The PDK used here is IHP SG13G2 with a modified .lib file: the timing, capacitance and power values were changed, while the .lef, .gds and wire RC files are unchanged. All results below are for the modified .lib, and differ from what the original PDK gives.

## config.mk

```make
export PLATFORM = ihp-sg13g2
export DESIGN_NAME = alu_md
export DESIGN_NICKNAME = d
export VERILOG_FILES = /design/src/rtl/alu_md.sv
export SDC_FILE = /design/constraint.sdc
export NUM_CORES = 2
export LEC_CHECK = 0
export ABC_AREA = 0
export BUFFER_PORTS_ARGS = -buffer_cell sg13g2_buf_2
export CORE_UTILIZATION = 68
export CTS_CLUSTER_SIZE = 8
export DETAILED_ROUTE_END_ITERATION = 10
export LIB_FILES = /design/modified/sg13g2_stdcell_typ_1p20V_25C.lib
export PLACE_DENSITY = 0.87
export SLEW_MARGIN = 40
export SYNTH_ARGS = -nofsm -noshare
export SYNTH_HDL_FRONTEND = slang
export SYNTH_SLANG_ARGS = --single-unit
```

## constraint.sdc

```tcl
create_clock -name clk -period 8.4 [get_ports clk]
set_input_delay 0.42 -clock clk [delete_from_list [all_inputs] [get_ports clk]]
set_output_delay 0.42 -clock clk [all_outputs]
set_load 0.01 [all_outputs]
```

## src/rtl/alu_md.sv

```systemverilog
// MIPS-style ALU with an iterative multiply/divide unit and HI/LO registers.
// Single-cycle ops respond one cycle after acceptance; MULT*/DIV* take WIDTH+1 cycles.
module alu_md #(
    parameter int unsigned WIDTH = 32,
    parameter int unsigned SA_W  = 5
) (
    input  logic             clk,
    input  logic             rst_n,
    input  logic             in_valid,
    output logic             in_ready,
    input  logic [5:0]       alu_ctrl,
    input  logic [WIDTH-1:0] a,
    input  logic [WIDTH-1:0] b,
    input  logic [SA_W-1:0]  sa,
    input  logic             flush,
    output logic [WIDTH-1:0] c,
    output logic             out_valid,
    output logic             ovf,
    output logic             zero
);

    localparam int unsigned PW   = 2 * WIDTH + 1;
    localparam int unsigned HALF = WIDTH / 2;

    localparam logic [5:0] OP_ADD   = 6'd0;
    localparam logic [5:0] OP_ADDU  = 6'd1;
    localparam logic [5:0] OP_SUBU  = 6'd2;
    localparam logic [5:0] OP_AND   = 6'd3;
    localparam logic [5:0] OP_OR    = 6'd4;
    localparam logic [5:0] OP_SLT   = 6'd5;
    localparam logic [5:0] OP_LUI   = 6'd6;
    localparam logic [5:0] OP_SLL   = 6'd7;
    localparam logic [5:0] OP_SRL   = 6'd8;
    localparam logic [5:0] OP_SRA   = 6'd9;
    localparam logic [5:0] OP_XOR   = 6'd10;
    localparam logic [5:0] OP_NOR   = 6'd11;
    localparam logic [5:0] OP_SLTU  = 6'd12;
    localparam logic [5:0] OP_SUB   = 6'd13;
    localparam logic [5:0] OP_MULT  = 6'd16;
    localparam logic [5:0] OP_MULTU = 6'd17;
    localparam logic [5:0] OP_DIV   = 6'd18;
    localparam logic [5:0] OP_DIVU  = 6'd19;
    localparam logic [5:0] OP_MFHI  = 6'd20;
    localparam logic [5:0] OP_MFLO  = 6'd21;
    localparam logic [5:0] OP_MTHI  = 6'd22;
    localparam logic [5:0] OP_MTLO  = 6'd23;

    typedef enum logic [1:0] {
        ST_IDLE = 2'd0,
        ST_MUL  = 2'd1,
        ST_DIV  = 2'd2
    } state_e;

    state_e           state_q;
    logic [WIDTH-1:0] hi_q, lo_q, c_q, opnd_q, a_q;
    logic [PW-1:0]    prod_q;
    logic [SA_W-1:0]  cnt_q;
    logic             out_valid_q, ovf_q, zero_q, in_ready_q;
    logic             neg_q, rneg_q, div0_q, eq_q;

    assign c         = c_q;
    assign out_valid = out_valid_q;
    assign ovf       = ovf_q;
    assign zero      = zero_q;
    assign in_ready  = in_ready_q;

    // Single-cycle datapath
    logic [WIDTH-1:0] sum, dif, alu_res;
    logic             alu_ovf;

    always_comb begin
        sum     = a + b;
        dif     = a - b;
        alu_res = '0;
        alu_ovf = 1'b0;
        case (alu_ctrl)
            OP_ADD: begin
                alu_res = sum;
                alu_ovf = (a[WIDTH-1] == b[WIDTH-1]) && (sum[WIDTH-1] != a[WIDTH-1]);
            end
            OP_ADDU: alu_res = sum;
            OP_SUBU: alu_res = dif;
            OP_SUB: begin
                alu_res = dif;
                alu_ovf = (a[WIDTH-1] != b[WIDTH-1]) && (dif[WIDTH-1] != a[WIDTH-1]);
            end
            OP_AND:  alu_res = a & b;
            OP_OR:   alu_res = a | b;
            OP_XOR:  alu_res = a ^ b;
            OP_NOR:  alu_res = ~(a | b);
            OP_SLT:  alu_res = WIDTH'($signed(a) < $signed(b));
            OP_SLTU: alu_res = WIDTH'(a < b);
            OP_LUI:  alu_res = {b[HALF-1:0], {HALF{1'b0}}};
            OP_SLL:  alu_res = b << sa;
            OP_SRL:  alu_res = b >> sa;
            OP_SRA:  alu_res = WIDTH'($signed(b) >>> sa);
            OP_MFHI: alu_res = hi_q;
            OP_MFLO: alu_res = lo_q;
            OP_MTHI: alu_res = a;
            OP_MTLO: alu_res = a;
            default: alu_res = '0;
        endcase
    end

    // Operand magnitudes; signed ops run unsigned and fix signs at the end
    logic             is_signed, a_sgn, b_sgn;
    logic [WIDTH-1:0] a_mag, b_mag;

    always_comb begin
        is_signed = (alu_ctrl == OP_MULT) || (alu_ctrl == OP_DIV);
        a_sgn     = is_signed && a[WIDTH-1];
        b_sgn     = is_signed && b[WIDTH-1];
        a_mag     = a_sgn ? -a : a;
        b_mag     = b_sgn ? -b : b;
    end

    // One shift-add / restoring-divide step on the shared product register
    logic [WIDTH:0]     acc_add, shifted, trial;
    logic [2*WIDTH-1:0] mul_step, prod_fin;
    logic [PW-1:0]      div_step;
    logic               div_ok, last_step;
    logic [WIDTH-1:0]   res_hi, res_lo;

    always_comb begin
        acc_add   = prod_q[PW-1:WIDTH] + (prod_q[0] ? {1'b0, opnd_q} : '0);
        mul_step  = {acc_add, prod_q[WIDTH-1:1]};
        shifted   = {prod_q[2*WIDTH-1:WIDTH], prod_q[WIDTH-1]};
        trial     = shifted - {1'b0, opnd_q};
        div_ok    = ~trial[WIDTH];
        div_step  = {div_ok ? trial : shifted, prod_q[WIDTH-2:0], div_ok};
        prod_fin  = neg_q ? -mul_step : mul_step;
        last_step = (cnt_q == SA_W'(WIDTH - 1));
        res_hi    = '0;
        res_lo    = '0;
        if (state_q == ST_MUL) begin
            res_hi = prod_fin[2*WIDTH-1:WIDTH];
            res_lo = prod_fin[WIDTH-1:0];
        end else if (div0_q) begin
            res_hi = a_q;
            res_lo = '1;
        end else begin
            res_hi = rneg_q ? -div_step[2*WIDTH-1:WIDTH] : div_step[2*WIDTH-1:WIDTH];
            res_lo = neg_q  ? -div_step[WIDTH-1:0]       : div_step[WIDTH-1:0];
        end
    end

    // Control FSM, HI/LO and registered outputs
    always_ff @(posedge clk or negedge rst_n) begin
        if (!rst_n) begin
            state_q     <= ST_IDLE;
            hi_q        <= '0;
            lo_q        <= '0;
            c_q         <= '0;
            opnd_q      <= '0;
            a_q         <= '0;
            prod_q      <= '0;
            cnt_q       <= '0;
            out_valid_q <= 1'b0;
            ovf_q       <= 1'b0;
            zero_q      <= 1'b0;
            in_ready_q  <= 1'b1;
            neg_q       <= 1'b0;
            rneg_q      <= 1'b0;
            div0_q      <= 1'b0;
            eq_q        <= 1'b0;
        end else begin
            out_valid_q <= 1'b0;
            case (state_q)
                ST_IDLE: begin
                    if (in_valid && in_ready_q && !flush) begin
                        case (alu_ctrl)
                            OP_MULT, OP_MULTU, OP_DIV, OP_DIVU: begin
                                state_q    <= (alu_ctrl == OP_MULT || alu_ctrl == OP_MULTU)
                                              ? ST_MUL : ST_DIV;
                                in_ready_q <= 1'b0;
                                cnt_q      <= '0;
                                prod_q     <= {{(WIDTH + 1){1'b0}}, a_mag};
                                opnd_q     <= b_mag;
                                a_q        <= a;
                                neg_q      <= a_sgn ^ b_sgn;
                                rneg_q     <= a_sgn;
                                div0_q     <= (b == '0);
                                eq_q       <= (a == b);
                            end
                            default: begin
                                c_q         <= alu_res;
                                ovf_q       <= alu_ovf;
                                zero_q      <= (a == b);
                                out_valid_q <= 1'b1;
                                if (alu_ctrl == OP_MTHI) hi_q <= a;
                                if (alu_ctrl == OP_MTLO) lo_q <= a;
                            end
                        endcase
                    end
                end
                ST_MUL, ST_DIV: begin
                    if (flush) begin
                        state_q    <= ST_IDLE;
                        in_ready_q <= 1'b1;
                        cnt_q      <= '0;
                    end else begin
                        prod_q <= (state_q == ST_MUL) ? {1'b0, mul_step} : div_step;
                        cnt_q  <= cnt_q + SA_W'(1);
                        if (last_step) begin
                            hi_q        <= res_hi;
                            lo_q        <= res_lo;
                            c_q         <= res_lo;
                            ovf_q       <= 1'b0;
                            zero_q      <= eq_q;
                            out_valid_q <= 1'b1;
                            state_q     <= ST_IDLE;
                            in_ready_q  <= 1'b1;
                            cnt_q       <= '0;
                        end
                    end
                end
                default: begin
                    state_q    <= ST_IDLE;
                    in_ready_q <= 1'b1;
                end
            endcase
        end
    end

endmodule

```

## ihp-sg13g2_excerpts/config.mk

```make
# From ihp-sg13g2/config.mk (excerpt)
# A value set with ?= is a default, which the design's own settings replace.
export DONT_USE_CELLS += \
sg13g2_lgcp_1 \
sg13g2_sighold \
sg13g2_slgcp_1 \
sg13g2_dfrbp_2
export IO_PLACER_V ?= Metal2
export IO_PLACER_H ?= Metal3
export CORE_MARGIN ?= 17.5
export PLACE_DENSITY ?= 0.65
export MIN_ROUTING_LAYER    ?= Metal2
export MAX_ROUTING_LAYER    ?= Metal5
```

## ihp-sg13g2_excerpts/tech.lef

```lef
# From ihp-sg13g2/lef/sg13g2_tech.lef (excerpt)
LAYER Metal2
  TYPE ROUTING ;
  DIRECTION VERTICAL ;
  PITCH 0.48 ;
  WIDTH 0.20 ;
END Metal2
LAYER Metal3
  TYPE ROUTING ;
  DIRECTION HORIZONTAL ;
  PITCH 0.42 ;
  WIDTH 0.20 ;
END Metal3
LAYER Metal4
  TYPE ROUTING ;
  DIRECTION VERTICAL ;
  PITCH 0.48 ;
  WIDTH 0.20 ;
END Metal4
LAYER Metal5
  TYPE ROUTING ;
  DIRECTION HORIZONTAL ;
  PITCH 0.42 ;
  WIDTH 0.20 ;
END Metal5
# From ihp-sg13g2/lef/sg13g2_stdcell.lef (excerpt)
SITE CoreSite
  CLASS CORE ;
  SIZE 0.48 BY 3.78 ;
END CoreSite
```

## ihp-sg13g2_excerpts/setRC.tcl

```tcl
# From ihp-sg13g2/setRC.tcl (excerpt)
# kohm/um and pF/um, for estimates until the routed wires are extracted.
set_layer_rc -layer Metal2 -resistance 2.53519E-03 -capacitance 1.69121E-04
set_layer_rc -layer Metal3 -resistance 1.54329E-03 -capacitance 1.82832E-04
set_layer_rc -layer Metal4 -resistance 6.31424E-04 -capacitance 1.66454E-04
set_layer_rc -layer Metal5 -resistance 6.84051E-04 -capacitance 8.57431E-05
set_wire_rc -signal -resistance 2.07259E-03 -capacitance 1.73072E-04
set_wire_rc -clock -resistance 2.48603E-03 -capacitance 1.44812E-04
```

## ihp-sg13g2_excerpts/modified/cells.lib

```liberty
/* modified .lib (not the original values) */
/* Excerpt of the modified library that the flow read. Cells: for some kinds of gate, the type with
   the most total area after synthesis. Some cells of the worst setup path after layout are
   included. Some of that path's arcs have their delay table, with only the index points near the
   path's slews and loads. Of an arc's conditions, only those that set its delay on the path are
   kept. The other tables are samples, cut to their first index points. Everything else is left out.
   */
/* /design/modified/sg13g2_stdcell_typ_1p20V_25C.lib (modified) */
library (sg13g2_stdcell_typ_1p20V_25C) {
  delay_model : table_lookup;
  capacitive_load_unit (1,pf);
  leakage_power_unit : "1pW";
  time_unit : "1ns";
  voltage_unit : "1V";
  input_threshold_pct_fall : 50;
  input_threshold_pct_rise : 50;
  nom_voltage : 1.2;
  output_threshold_pct_fall : 50;
  output_threshold_pct_rise : 50;
  slew_lower_threshold_pct_fall : 20;
  slew_lower_threshold_pct_rise : 20;
  slew_upper_threshold_pct_fall : 80;
  slew_upper_threshold_pct_rise : 80;
  power_lut_template (POWER_7x7ds1) {
    variable_1 : input_transition_time;
    variable_2 : total_output_net_capacitance;
  }
  lu_table_template (TIMING_DELAY_7x7ds1) {
    variable_1 : input_net_transition;
    variable_2 : total_output_net_capacitance;
  }
  power_lut_template (passive_POWER_7x1ds1) {
    variable_1 : input_transition_time;
  }
  cell (sg13g2_a21o_1) {
    area : 12.7008;
    pin (X) {
      direction : "output";
      function : "((A1*A2)+B1)";
      timing () {
        related_pin : "A2";
        timing_sense : positive_unate;
        timing_type : combinational;
        when : "!B1";
        cell_fall (TIMING_DELAY_7x7ds1) {
          index_1 ("0.0186, 0.0966, 0.174, 0.3294");
          index_2 ("0.001, 0.0234, 0.039, 0.0648");
          values ( \
            "0.10357, 0.169984, 0.207249, 0.266946", \
            "0.135758, 0.20285, 0.240052, 0.299849", \
            "0.15816, 0.226669, 0.264176, 0.32412", \
            "0.19159, 0.263237, 0.301173, 0.36147" \
          );
        }
      }
    }
    pin (A1) {
      direction : "input";
      capacitance : 0.00252735;
    }
    pin (A2) {
      direction : "input";
      capacitance : 0.00261083;
    }
    pin (B1) {
      direction : "input";
      capacitance : 0.00244742;
    }
  }
  cell (sg13g2_a21oi_1) {
    area : 9.072;
    cell_leakage_power : 107.608;
    pin (Y) {
      direction : "output";
      function : "!((A1*A2)+B1)";
    }
    pin (A1) {
      direction : "input";
      capacitance : 0.00280295;
    }
    pin (A2) {
      direction : "input";
      capacitance : 0.00283603;
    }
    pin (B1) {
      direction : "input";
      capacitance : 0.00267681;
    }
  }
  cell (sg13g2_and2_1) {
    area : 9.072;
    cell_leakage_power : 147.243;
    pin (X) {
      direction : "output";
      function : "(A*B)";
    }
    pin (A) {
      direction : "input";
      capacitance : 0.0032799;
    }
    pin (B) {
      direction : "input";
      capacitance : 0.00327159;
    }
  }
  cell (sg13g2_and4_1) {
    area : 14.5152;
    pin (X) {
      direction : "output";
      function : "(A*B*C*D)";
      timing () {
        related_pin : "C";
        timing_sense : positive_unate;
        timing_type : combinational;
        cell_rise (TIMING_DELAY_7x7ds1) {
          index_1 ("0.0186, 0.0966, 0.174, 0.3294");
          index_2 ("0.001, 0.0234, 0.039");
          values ( \
            "0.175023, 0.282371, 0.340575", \
            "0.211541, 0.319261, 0.377877", \
            "0.239374, 0.348575, 0.40735", \
            "0.283195, 0.39647, 0.4557" \
          );
        }
      }
    }
    pin (A) {
      direction : "input";
      capacitance : 0.003057;
    }
    pin (B) {
      direction : "input";
      capacitance : 0.00321957;
    }
    pin (C) {
      direction : "input";
      capacitance : 0.00321364;
    }
    pin (D) {
      direction : "input";
      capacitance : 0.0032239;
    }
  }
  cell (sg13g2_buf_1) {
    area : 7.2576;
    cell_leakage_power : 134.587;
    pin (X) {
      direction : "output";
      function : "A";
      timing () {
        related_pin : "A";
        timing_sense : positive_unate;
        timing_type : combinational;
        cell_fall (TIMING_DELAY_7x7ds1) {
          index_1 ("0.0966, 0.174");
          index_2 ("0.0234, 0.039, 0.0648");
          values ( \
            "0.194726, 0.242606, 0.321299", \
            "0.223946, 0.271975, 0.350878" \
          );
        }
      }
    }
    pin (A) {
      direction : "input";
      capacitance : 0.00296504;
    }
  }
  cell (sg13g2_dfrbpq_1) {
    area : 48.9888;
    cell_leakage_power : 673.881;
    pin (Q) {
      direction : "output";
      function : "IQ";
      timing () {
        related_pin : "CLK";
        timing_sense : non_unate;
        timing_type : rising_edge;
        cell_fall (TIMING_DELAY_7x7ds1) {
          index_1 ("0.0186, 0.0966, 0.174");
          index_2 ("0.0234, 0.039, 0.0648");
          values ( \
            "0.240486, 0.280291, 0.345988", \
            "0.283881, 0.323843, 0.389506", \
            "0.312923, 0.352842, 0.418484" \
          );
        }
      }
    }
    pin (CLK) {
      direction : "input";
      capacitance : 0.00243732;
      internal_power () {
        rise_power (passive_POWER_7x1ds1) {
          index_1 ("0.0186, 0.0966");
          values ( \
            "0.0159074, 0.0153511" \
          );
        }
      }
    }
    pin (D) {
      direction : "input";
      capacitance : 0.00124927;
    }
    pin (RESET_B) {
      direction : "input";
      capacitance : 0.00447626;
    }
    ff (IQ,IQN) {
      clear : "RESET_B'";
      clocked_on : "CLK";
      next_state : "D";
    }
  }
  cell (sg13g2_inv_1) {
    area : 5.4432;
    cell_leakage_power : 86.9444;
    pin (Y) {
      direction : "output";
      function : "!(A)";
      timing () {
        related_pin : "A";
        timing_sense : negative_unate;
        timing_type : combinational;
        cell_rise (TIMING_DELAY_7x7ds1) {
          index_1 ("0.0186, 0.0966, 0.174");
          index_2 ("0.001, 0.0234");
          values ( \
            "0.0292019, 0.120554", \
            "0.0565634, 0.180878", \
            "0.0702322, 0.228663" \
          );
        }
      }
    }
    pin (A) {
      direction : "input";
      capacitance : 0.00375636;
    }
  }
  cell (sg13g2_mux2_1) {
    area : 18.144;
    cell_leakage_power : 209.388;
    pin (X) {
      direction : "output";
      function : "(!S*A0)+(S*A1)";
      timing () {
        related_pin : "A0";
        timing_sense : positive_unate;
        timing_type : combinational;
        cell_rise (TIMING_DELAY_7x7ds1) {
          index_1 ("0.0186, 0.0966, 0.174");
          index_2 ("0.001, 0.0234, 0.039");
          values ( \
            "0.0839835, 0.159055, 0.206242", \
            "0.121735, 0.19716, 0.24445", \
            "0.147425, 0.2238, 0.271242" \
          );
        }
      }
    }
    pin (A0) {
      direction : "input";
      capacitance : 0.00319763;
    }
    pin (A1) {
      direction : "input";
      capacitance : 0.0033173;
    }
    pin (S) {
      direction : "input";
      capacitance : 0.00580786;
    }
  }
  cell (sg13g2_nand2_1) {
    area : 7.2576;
    cell_leakage_power : 108.869;
    pin (Y) {
      direction : "output";
      function : "!(A*B)";
      internal_power () {
        related_pin : "B";
        rise_power (POWER_7x7ds1) {
          index_1 ("0.0186, 0.0966, 0.174");
          index_2 ("0.001, 0.0234, 0.039");
          values ( \
            "0.00218669, 0.00235208, 0.00232441", \
            "0.00201568, 0.00219948, 0.00220531", \
            "0.0021461, 0.00213035, 0.00217195" \
          );
        }
      }
    }
    pin (A) {
      direction : "input";
      capacitance : 0.00372285;
    }
    pin (B) {
      direction : "input";
      capacitance : 0.00384177;
    }
  }
  cell (sg13g2_nand4_1) {
    area : 10.8864;
    pin (Y) {
      direction : "output";
      function : "!(A*B*C*D)";
      timing () {
        related_pin : "C";
        timing_sense : negative_unate;
        timing_type : combinational;
        cell_fall (TIMING_DELAY_7x7ds1) {
          index_1 ("0.3294, 0.6408, 1.263");
          index_2 ("0.001, 0.0234");
          values ( \
            "0.179084, 0.431989", \
            "0.221813, 0.527772", \
            "0.277628, 0.677688" \
          );
        }
      }
    }
    pin (A) {
      direction : "input";
      capacitance : 0.00370363;
    }
    pin (B) {
      direction : "input";
      capacitance : 0.00388334;
    }
    pin (C) {
      direction : "input";
      capacitance : 0.0039075;
    }
    pin (D) {
      direction : "input";
      capacitance : 0.00386915;
    }
  }
  cell (sg13g2_nor2_1) {
    area : 7.2576;
    cell_leakage_power : 83.7527;
    pin (Y) {
      direction : "output";
      function : "!(A+B)";
    }
    pin (A) {
      direction : "input";
      capacitance : 0.0035576;
    }
    pin (B) {
      direction : "input";
      capacitance : 0.0034153;
    }
  }
  cell (sg13g2_nor3_1) {
    area : 9.072;
    pin (Y) {
      direction : "output";
      function : "!(A+B+C)";
      timing () {
        related_pin : "A";
        timing_sense : negative_unate;
        timing_type : combinational;
        cell_rise (TIMING_DELAY_7x7ds1) {
          index_1 ("0.0966, 0.174");
          index_2 ("0.039, 0.0648, 0.108");
          values ( \
            "0.593935, 0.899274, 1.40947", \
            "0.623518, 0.928962, 1.43928" \
          );
        }
      }
    }
    pin (A) {
      direction : "input";
      capacitance : 0.00352285;
    }
    pin (B) {
      direction : "input";
      capacitance : 0.00353604;
    }
    pin (C) {
      direction : "input";
      capacitance : 0.00339155;
    }
  }
  cell (sg13g2_o21ai_1) {
    area : 9.072;
    cell_leakage_power : 168.431;
    pin (Y) {
      direction : "output";
      function : "!((A1+A2)*B1)";
      timing () {
        related_pin : "A2";
        timing_sense : negative_unate;
        timing_type : combinational;
        cell_rise (TIMING_DELAY_7x7ds1) {
          index_1 ("0.0966, 0.174, 0.3294");
          index_2 ("0.001, 0.0234");
          values ( \
            "0.150305, 0.430906", \
            "0.185607, 0.490419", \
            "0.236537, 0.601051" \
          );
        }
      }
      internal_power () {
        related_pin : "B1";
        rise_power (POWER_7x7ds1) {
          index_1 ("0.0186, 0.0966, 0.174");
          index_2 ("0.001, 0.0234");
          values ( \
            "0.00146722, 0.00191215", \
            "0.00133435, 0.00170767", \
            "0.00146281, 0.00158234" \
          );
        }
      }
    }
    pin (A1) {
      direction : "input";
      capacitance : 0.00441673;
    }
    pin (A2) {
      direction : "input";
      capacitance : 0.00437619;
    }
    pin (B1) {
      direction : "input";
      capacitance : 0.00420462;
    }
  }
  cell (sg13g2_or2_1) {
    area : 9.072;
    cell_leakage_power : 124.087;
    pin (X) {
      direction : "output";
      function : "(A+B)";
      timing () {
        related_pin : "A";
        timing_sense : positive_unate;
        timing_type : combinational;
        cell_fall (TIMING_DELAY_7x7ds1) {
          index_1 ("0.0966, 0.174, 0.3294, 0.6408");
          index_2 ("0.001, 0.0234");
          values ( \
            "0.157494, 0.24195", \
            "0.183948, 0.270575", \
            "0.222312, 0.313347", \
            "0.275166, 0.375402" \
          );
        }
      }
    }
    pin (A) {
      direction : "input";
      capacitance : 0.00271563;
    }
    pin (B) {
      direction : "input";
      capacitance : 0.00252683;
    }
  }
  cell (sg13g2_xnor2_1) {
    area : 14.5152;
    cell_leakage_power : 173.343;
    pin (Y) {
      direction : "output";
      function : "!(A^B)";
      timing () {
        related_pin : "A";
        timing_sense : non_unate;
        timing_type : combinational;
        cell_rise (TIMING_DELAY_7x7ds1) {
          index_1 ("0.0186, 0.0966, 0.174");
          index_2 ("0.001, 0.0234, 0.039");
          values ( \
            "0.0614676, 0.210649, 0.312272", \
            "0.0925897, 0.246999, 0.349033", \
            "0.111923, 0.278395, 0.381311" \
          );
        }
      }
    }
    pin (A) {
      direction : "input";
      capacitance : 0.00489096;
    }
    pin (B) {
      direction : "input";
      capacitance : 0.00442683;
    }
  }
}
```

Results with the modified .lib:
# [Word level (Yosys, flattened, before mapping)]
# Index checks and enable logic that the tools add are counted.
[word_totals] input_bits=79 output_inout_bits=36 reg_bits=240
[classes] n_eq_ne=37 n_mux=64 n_bitwise=6 reduce_logical=25 order_cmp=2 shift=3 addsub=10
[ops] op="$mux W32" n=21
[ops] op="$pmux W32 S15" n=1
[ops] op="$mux W65" n=4
[ops] op="$pmux W32 S2" n=3
[ops] op="$pmux W65 S2" n=1
[ops] op="$neg A32 Y32" n=4
[ops] op="$lt A32 B32 Y1" n=2
[ops] op="$mux W64" n=1
[ops] op="$neg A64 Y64" n=1
[ops] op="$eq A6 B5 Y1 const B" n=8
[ops] op="$eq A6 B4 Y1 const B" n=6
[ops] op="$add A33 B32 Y33" n=1
[ops] op="$mux W33" n=1
[ops] op="$sub A33 B32 Y33" n=1
[ops] op="$add A32 B32 Y32" n=1
[ops] op="$and A32 B32 Y32" n=1
[ops] op="$eq A32 B32 Y1" n=1
[ops] op="$logic_not A32 Y1" n=1
[ops] op="$not A32 Y32" n=1
[ops] op="$or A32 B32 Y32" n=1
[ops] op="$shl A32 B5 Y32" n=1
[ops] op="$shr A32 B5 Y32" n=1
[ops] op="$sshr A32 B5 Y32" n=1
[ops] op="$sub A32 B32 Y32" n=1
[ops] op="other kinds (32)" n=82

# [Logic depth before layout (Yosys ltp)]
[logic_depth] word_depth=9 mapped_depth=29

# [Worst setup path after synthesis]
# Ideal clock, no wire load.
[synth_timing] kind="register -> register" from="register prod_q[5]" to="register hi_q[31]" arrival_ns=4.788 stages_incl_launch_ff=27 setup_slack_ns=3.460 required_time_ns=8.248 cell_sequence="dfrbpq_1 buf_8 nor4_2 and3_2 buf_8 nand3_1 buf_4 or4_1 buf_4 nor4_2 nand4_1 or3_1 buf_4 nor4_2 and4_1 nand3_1 buf_4 or3_1 buf_4 nor4_2 and4_1 buf_8 and4_1 a21o_1 nor4_1 nor4_2 a22oi_1"
[synth_via] elab_chain_cells=6
[synth_lines] item="from (decl)" line_no="56" rtl="logic [PW-1:0] prod_q;"
[synth_lines] item="from (signal assigned)" line_no="177" rtl="prod_q <= {{(WIDTH + 1){1'b0}}, a_mag};"
[synth_lines] item="from (signal assigned)" line_no="202" rtl="prod_q <= (state_q == ST_MUL) ? {1'b0, mul_step} : div_step;"
[synth_lines] item="$neg A64 Y64" line_no="131" rtl="prod_fin = neg_q ? -mul_step : mul_step;"
[synth_lines] item="$mux W64" line_no="131"
[synth_lines] item="$mux W32" line_no="135" rtl="if (state_q == ST_MUL) begin"
[synth_lines] item="$mux W32" line_no="204" rtl="if (last_step) begin"
[synth_lines] item="$mux W32" line_no="197" rtl="if (flush) begin"
[synth_lines] item="$pmux W32 S2" line_no="168" rtl="case (state_q)"
[synth_lines] item="to (signal assigned)" line_no="205" rtl="hi_q <= res_hi;"
[synth_lines] item="to (decl)" line_no="55" rtl="logic [WIDTH-1:0] hi_q, lo_q, c_q, opnd_q, a_q;"
# No other way between the ends. The select of a mux whose other input is x is not followed.
# A chain may end at the register's enable or synchronous reset.

# [Worst setup path in the final report]
[layout_timing] from="register prod_q[31]" to="register hi_q[31]"
[layout_via] elab_chain_cells=9
[layout_lines] item="$sub A33 B32 Y33" line_no="128" rtl="trial = shifted - {1'b0, opnd_q};"
[layout_lines] item="$mux W33" line_no="130" rtl="div_step = {div_ok ? trial : shifted, prod_q[WIDTH-2:0], div_ok};"
[layout_lines] item="$neg A32 Y32" line_no="142" rtl="res_hi = rneg_q ? -div_step[2*WIDTH-1:WIDTH] : div_step[2*WIDTH-1:WIDTH];"
[layout_lines] item="$mux W32" line_no="142"
[layout_lines] item="$mux W32" line_no="138" rtl="end else if (div0_q) begin"
[layout_lines] item="$mux W32 *" line_no="135"
[layout_lines] item="$mux W32 *" line_no="204"
[layout_lines] item="$mux W32 *" line_no="197"
[layout_lines] item="$pmux W32 S2 *" line_no="168"
# Mark *: on every way between the ends. The rest lies on a longest branch, timed or not. The select of a mux whose other input is x is not followed.

# [The excerpt's cells in the synthesized netlist]
[synth_cells_by_type] cell_type="dfrbpq_1" n=240 total_area_um2=11757.3
[synth_cells_by_type] cell_type="o21ai_1" n=560 total_area_um2=5080.3
[synth_cells_by_type] cell_type="nand2_1" n=545 total_area_um2=3955.4
[synth_cells_by_type] cell_type="a21oi_1" n=435 total_area_um2=3946.3
[synth_cells_by_type] cell_type="xnor2_1" n=250 total_area_um2=3628.8
[synth_cells_by_type] cell_type="buf_1" n=479 total_area_um2=3476.4
[synth_cells_by_type] cell_type="nor2_1" n=446 total_area_um2=3236.9
[synth_cells_by_type] cell_type="mux2_1" n=172 total_area_um2=3120.8
[synth_cells_by_type] cell_type="nor3_1" n=113 total_area_um2=1025.1
[synth_cells_by_type] cell_type="inv_1" n=159 total_area_um2=865.5
[synth_cells_by_type] cell_type="a21o_1" n=63 total_area_um2=800.2
[synth_cells_by_type] cell_type="and2_1" n=66 total_area_um2=598.8
[synth_cells_by_type] cell_type="nand4_1" n=47 total_area_um2=511.7
[synth_cells_by_type] cell_type="or2_1" n=49 total_area_um2=444.5
[synth_cells_by_type] cell_type="and4_1" n=13 total_area_um2=188.7
[synth_cells_by_type] cell_type="other types (18)" n=949 total_area_um2=11019.9
[synth_cells_by_type] cell_type="total" n=4586 total_area_um2=53656.5

# [Slew, load and delay along the final worst setup path]
# With extracted wires. A load is pins plus wire; the timer also models wire resistance, so a delay can differ from the table's value at that load.
[layout_launch] kind="register -> register" launch_clock_arrival_ns=0.4188
[layout_path_arcs] cell_type="dfrbpq_1" arc="CLK -> Q" edges="rise -> fall" input_wire_delay_ns=0.0000 input_slew_ns=0.0334 load_cap_pF=0.0363 arc_delay_ns=0.2816
[layout_path_arcs] cell_type="nand2b_1" arc="A_N -> Y" edges="fall -> fall" input_wire_delay_ns=0.0002 input_slew_ns=0.1339 load_cap_pF=0.0107 arc_delay_ns=0.1757
[layout_path_arcs] cell_type="a21oi_1" arc="A1 -> Y" edges="fall -> rise" input_wire_delay_ns=0.0001 input_slew_ns=0.1032 load_cap_pF=0.0182 arc_delay_ns=0.1863
[layout_path_arcs] cell_type="a221oi_1" arc="B1 -> Y" edges="rise -> fall" input_wire_delay_ns=0.0002 input_slew_ns=0.1774 load_cap_pF=0.0289 arc_delay_ns=0.2528
[layout_path_arcs] cell_type="o21ai_1" arc="A2 -> Y" edges="fall -> rise" input_wire_delay_ns=0.0005 input_slew_ns=0.2271 load_cap_pF=0.0120 arc_delay_ns=0.3631
[layout_path_arcs] cell_type="nand3_1" arc="B -> Y" edges="rise -> fall" input_wire_delay_ns=0.0002 input_slew_ns=0.2968 load_cap_pF=0.0296 arc_delay_ns=0.4041
[layout_path_arcs] cell_type="a21o_1" arc="A1 -> X" edges="fall -> fall" input_wire_delay_ns=0.0010 input_slew_ns=0.3381 load_cap_pF=0.0342 arc_delay_ns=0.2755
[layout_path_arcs] cell_type="a21o_1" arc="A2 -> X" edges="fall -> fall" input_wire_delay_ns=0.0004 input_slew_ns=0.1229 load_cap_pF=0.0238 arc_delay_ns=0.2115
[layout_path_arcs] cell_type="a21o_1" arc="A1 -> X" edges="fall -> fall" input_wire_delay_ns=0.0006 input_slew_ns=0.0903 load_cap_pF=0.0388 arc_delay_ns=0.2252
[layout_path_arcs] cell_type="buf_1" arc="A -> X" edges="fall -> fall" input_wire_delay_ns=0.0011 input_slew_ns=0.1338 load_cap_pF=0.0349 arc_delay_ns=0.2437
[layout_path_arcs] cell_type="a21o_1" arc="A1 -> X" edges="fall -> fall" input_wire_delay_ns=0.0007 input_slew_ns=0.1564 load_cap_pF=0.0454 arc_delay_ns=0.2607
[layout_path_arcs] cell_type="buf_1" arc="A -> X" edges="fall -> fall" input_wire_delay_ns=0.0004 input_slew_ns=0.1566 load_cap_pF=0.0451 arc_delay_ns=0.2834
[layout_path_arcs] cell_type="or2_1" arc="A -> X" edges="fall -> fall" input_wire_delay_ns=0.0003 input_slew_ns=0.1985 load_cap_pF=0.0091 arc_delay_ns=0.2214
[layout_path_arcs] cell_type="a21oi_1" arc="A1 -> Y" edges="fall -> rise" input_wire_delay_ns=0.0001 input_slew_ns=0.0606 load_cap_pF=0.0195 arc_delay_ns=0.1779
[layout_path_arcs] cell_type="nand4_1" arc="A -> Y" edges="rise -> fall" input_wire_delay_ns=0.0001 input_slew_ns=0.2066 load_cap_pF=0.0436 arc_delay_ns=0.5709
[layout_path_arcs] cell_type="or2_1" arc="A -> X" edges="fall -> fall" input_wire_delay_ns=0.0023 input_slew_ns=0.5974 load_cap_pF=0.0191 arc_delay_ns=0.3476
[layout_path_arcs] cell_type="nor3_1" arc="A -> Y" edges="fall -> rise" input_wire_delay_ns=0.0002 input_slew_ns=0.1123 load_cap_pF=0.0441 arc_delay_ns=0.6597
[layout_path_arcs] cell_type="nand4_1" arc="C -> Y" edges="rise -> fall" input_wire_delay_ns=0.0018 input_slew_ns=0.7673 load_cap_pF=0.0116 arc_delay_ns=0.3868
[layout_path_arcs] cell_type="nand3_1" arc="B -> Y" edges="fall -> rise" input_wire_delay_ns=0.0002 input_slew_ns=0.2776 load_cap_pF=0.0061 arc_delay_ns=0.1360
[layout_path_arcs] cell_type="and4_1" arc="C -> X" edges="rise -> rise" input_wire_delay_ns=0.0001 input_slew_ns=0.1037 load_cap_pF=0.0039 arc_delay_ns=0.2279
[layout_path_arcs] cell_type="a22oi_1" arc="B2 -> Y" edges="rise -> fall" input_wire_delay_ns=0.0000 input_slew_ns=0.0599 load_cap_pF=0.0021 arc_delay_ns=0.0547
[layout_capture] arrival_ns=6.3757 required_time_ns=8.6793 setup_slack_ns=2.3036

Results with the modified .lib:
==> flow_metrics.tcl <==
set metrics [dict create \
    worstPathMaxFanout 8 \
    drv_cap 0 \
    htreeDepth 3 \
    clk_latency_ps 430 \
    period_share_pct 72.6 \
    report.final.slew_viol_count 0 \
    synth_mux_area_share_pct 6.03 \
    first_global_vias 32300 \
    outcome "finished, final reports clean" \
    cp_top_family "simple AND/OR/NAND/NOR gates" \
    ant_nets 0 \
    timing.fmax_mhz 164 \
    hold_path.class "input pin to async pin" \
    powerDensity_nw_per_um2 109 \
    r2r_slack_ps 2300 \
    seq_area_frac_synth_pct 21.9 \
    grt_usage_pct 20.7 \
    ys_ff_latch 240 \
    final_common_cell "o21ai_1" \
    regToRegStartpoint "prod_q[31]" \
    post_cts.repair.setup_buffers 0 \
    initial_utilization_pct 69.4 \
    p_leak_nw 2230 \
    buffer_ports.inserted 114 \
    dr.max_layer_used "Metal5" \
    synth_area_um2 53700 \
    critPathKind "register to register" \
    multi_input_area_um2 36500 \
    wl_metal3_um 69200 \
    globalRouteOverflowTotal 0 \
    clock_skew_ps 25.7 \
    wl_per_cell_um 35.0 \
    seqCellArea_um2 11800 \
    yosys.area.top_type_share_pct 21.9 \
    r2r_end "hi_q[31]" \
    clkTransAtPathRegs_ps 40 \
    arrival_ps 6380 \
    cp_num_buf_inv 2 \
    synthXorXnorAreaFrac_pct 9.47 \
    antenna_found_initial 0 \
    antenna_cells 0 \
    die_h_um 316 \
    synthTopCellsByArea "dfrbpq_1 (22%), o21ai_1 (9.5%), nand2_1 (7.4%), a21oi_1 (7.4%), xnor2_1 (6.8%)" \
    core_um2 77400 \
    crit_required_ps 8680 \
    mostFrequentLayoutCells "o21ai_1 (560), nand2_1 (545), buf_1 (484)" \
    metal4_wirelength_um 28500 \
    synth_simple_gate_area_share_pct 27.6 \
    cts.path.max_buffers 3 \
    cts-resized-gates 0 \
    synth_nets 4665 \
    grt_pass1_wl_um 238000 \
    viasPerCell 7.75 \
    cts_tree "built" \
    start_kind "register" \
    tightest_slew_ps 1400 \
    wl_um 163000 \
    rows 73 \
    cpMostUsedCell "a21o_1" \
    peakVddDrop_mv 2.30 \
    drive_gt1_share_pct 3.72 \
    synth_comb_area_leader "simple AND/OR/NAND/NOR gates" \
    cts_hold_buffers 0 \
    gp_congestion 0.667 \
    wl_metal2_um 61900 \
    dr.pass1.iters 6 \
    hold_viol 0 \
    yosysWarnings 1 \
    postSynthAreaPerCell_um2 11.7 \
    cts.sinks 240 \
    drc 0 \
    reg2reg_depth 20 \
    drtIter0Drc 4615 \
    taps 0 \
    worst_setup_path_end_kind "register" \
    p_total_mw 6.08 \
    cts_buffers 39 \
    yosys_most_used_dff "dfrbpq_1" \
    nFillCells 3808 \
    synth_cells 4586 \
    slowest_delay_ps 660 \
    ys_types 33 \
    grt_max_degree 9 \
    relSlewSlack_pct 44.3 \
    fin_crit_ps 6100 \
    timing.critical_path.cells "nand2b_1 > a21oi_1 > a221oi_1 > o21ai_1 > nand3_1 > a21o_1 > a21o_1 > a21o_1 > buf_1 > a21o_1 > buf_1 > or2_1 > a21oi_1 > nand4_1 > or2_1 > nor3_1 > nand4_1 > nand3_1 > and4_1 > a22oi_1" \
    setup_viol 0 \
    die_w_um 316 \
    syn_to_final_growth_pct 3.55 \
    routed-via-count 36100 \
    floorplan.die_area_um2 99800 \
    cp_slowest_cell "nor3_1" \
    rsz0062_at_grt "false" \
    synth-compound-area-share_pct 25.0 \
    tns_ps 0 \
    cts_root_buffer "buf_16" \
    ioPinCount 115 \
    drv_fanout 0 \
    dp_hpwl_um 132000 \
    fin_nets 4735 \
    yosys.area.top_type "dfrbpq_1" \
]
[cells in the mapped netlist (13+ instances only)]
master,number
nor2b_1,59
or3_1,27
a22oi_1,164
and4_1,13
or2_1,49
a21o_1,63
xor2_1,100
nand2b_1,142
a221oi_1,123
nand3b_1,14
a21oi_1,435
and2_1,66
inv_1,159
o21ai_1,560
nor2_1,446
or4_1,20
nand4_1,47
buf_1,479
nand3_1,114
mux2_1,172
nand2_1,545
buf_2,62
nor3_1,113
nor4_1,50
and3_1,25
xnor2_1,250
dfrbpq_1,240
buf_4,22
[how the worst max path moves through the flow]
stage / to / depth (start not counted) / startpoint
5_1_grt: hi_q[31] / 20 / opnd_q[9]
6_report: hi_q[31] / 20 / prod_q[31]
3_3_place_gp: hi_q[31] / 19 / prod_q[31]
4_1_cts: hi_q[31] / 18 / prod_q[1]
2_1_floorplan: hi_q[31] / 26 / prod_q[5]
3_5_place_dp: hi_q[31] / 19 / prod_q[31]
[stage by stage]
stage	worst slack, ps	utilization, %	hold slack [ps]	cell area [um2]	std cells
finish	2300	71.8	234	55600	4656
global route	1920	71.8	152	55600	4656
CTS	2490	71.8	148	55600	4656
detailed placement	2490	69.4	340	53700	4615
global placement	2600	69.4	336	53700	4615
floorplan	3460	-	321	53700	4586
[state kept, by name, indices dropped and copies added, names as in the netlist]
| register | count |
|---|---|
| eq_q | 1 |
| out_valid | 1 |
| cnt_q | 5 |
| lo_q | 32 |
| c | 32 |
| zero | 1 |
| neg_q | 1 |
| ovf | 1 |
| state_q | 2 |
| in_ready | 1 |
| rneg_q | 1 |
| hi_q | 32 |
| div0_q | 1 |
| prod_q | 65 |
| a_q | 32 |
| opnd_q | 32 |
[power breakdown]
group | total, mW | internal [mW] | switching (mW)
clock | 1.03 | 0.622 | 0.404
sequential | 2.90 | 2.69 | 0.212
combinational | 2.15 | 0.818 | 1.33
total | 6.08 | 4.13 | 1.95
[layer usage]
layer,global-route usage (%),vias to the layer above
Metal1,-,16000
Metal2,46.1,16400
Metal5,0.698,-
Metal4,5.72,318
Metal3,31.9,3315
[kinds of logic after synthesis]
family,after synthesis
DFF,240
muxes,175
AOI/OAI and AO/OA,1345
and+or+nand+nor,1748
buffers and inverters,728
xor gates and xnor gates,350
[cell type report]
type / instances / share of cell area, %
sequential: 240 / 21.2
inverter: 159 / 1.56
clock buffer: 41 / 3.35
multi-input combinational: 3618 / 65.8
timing repair buffer: 598 / 8.18
No activity file was read; power rests on OpenSTA's default activity.
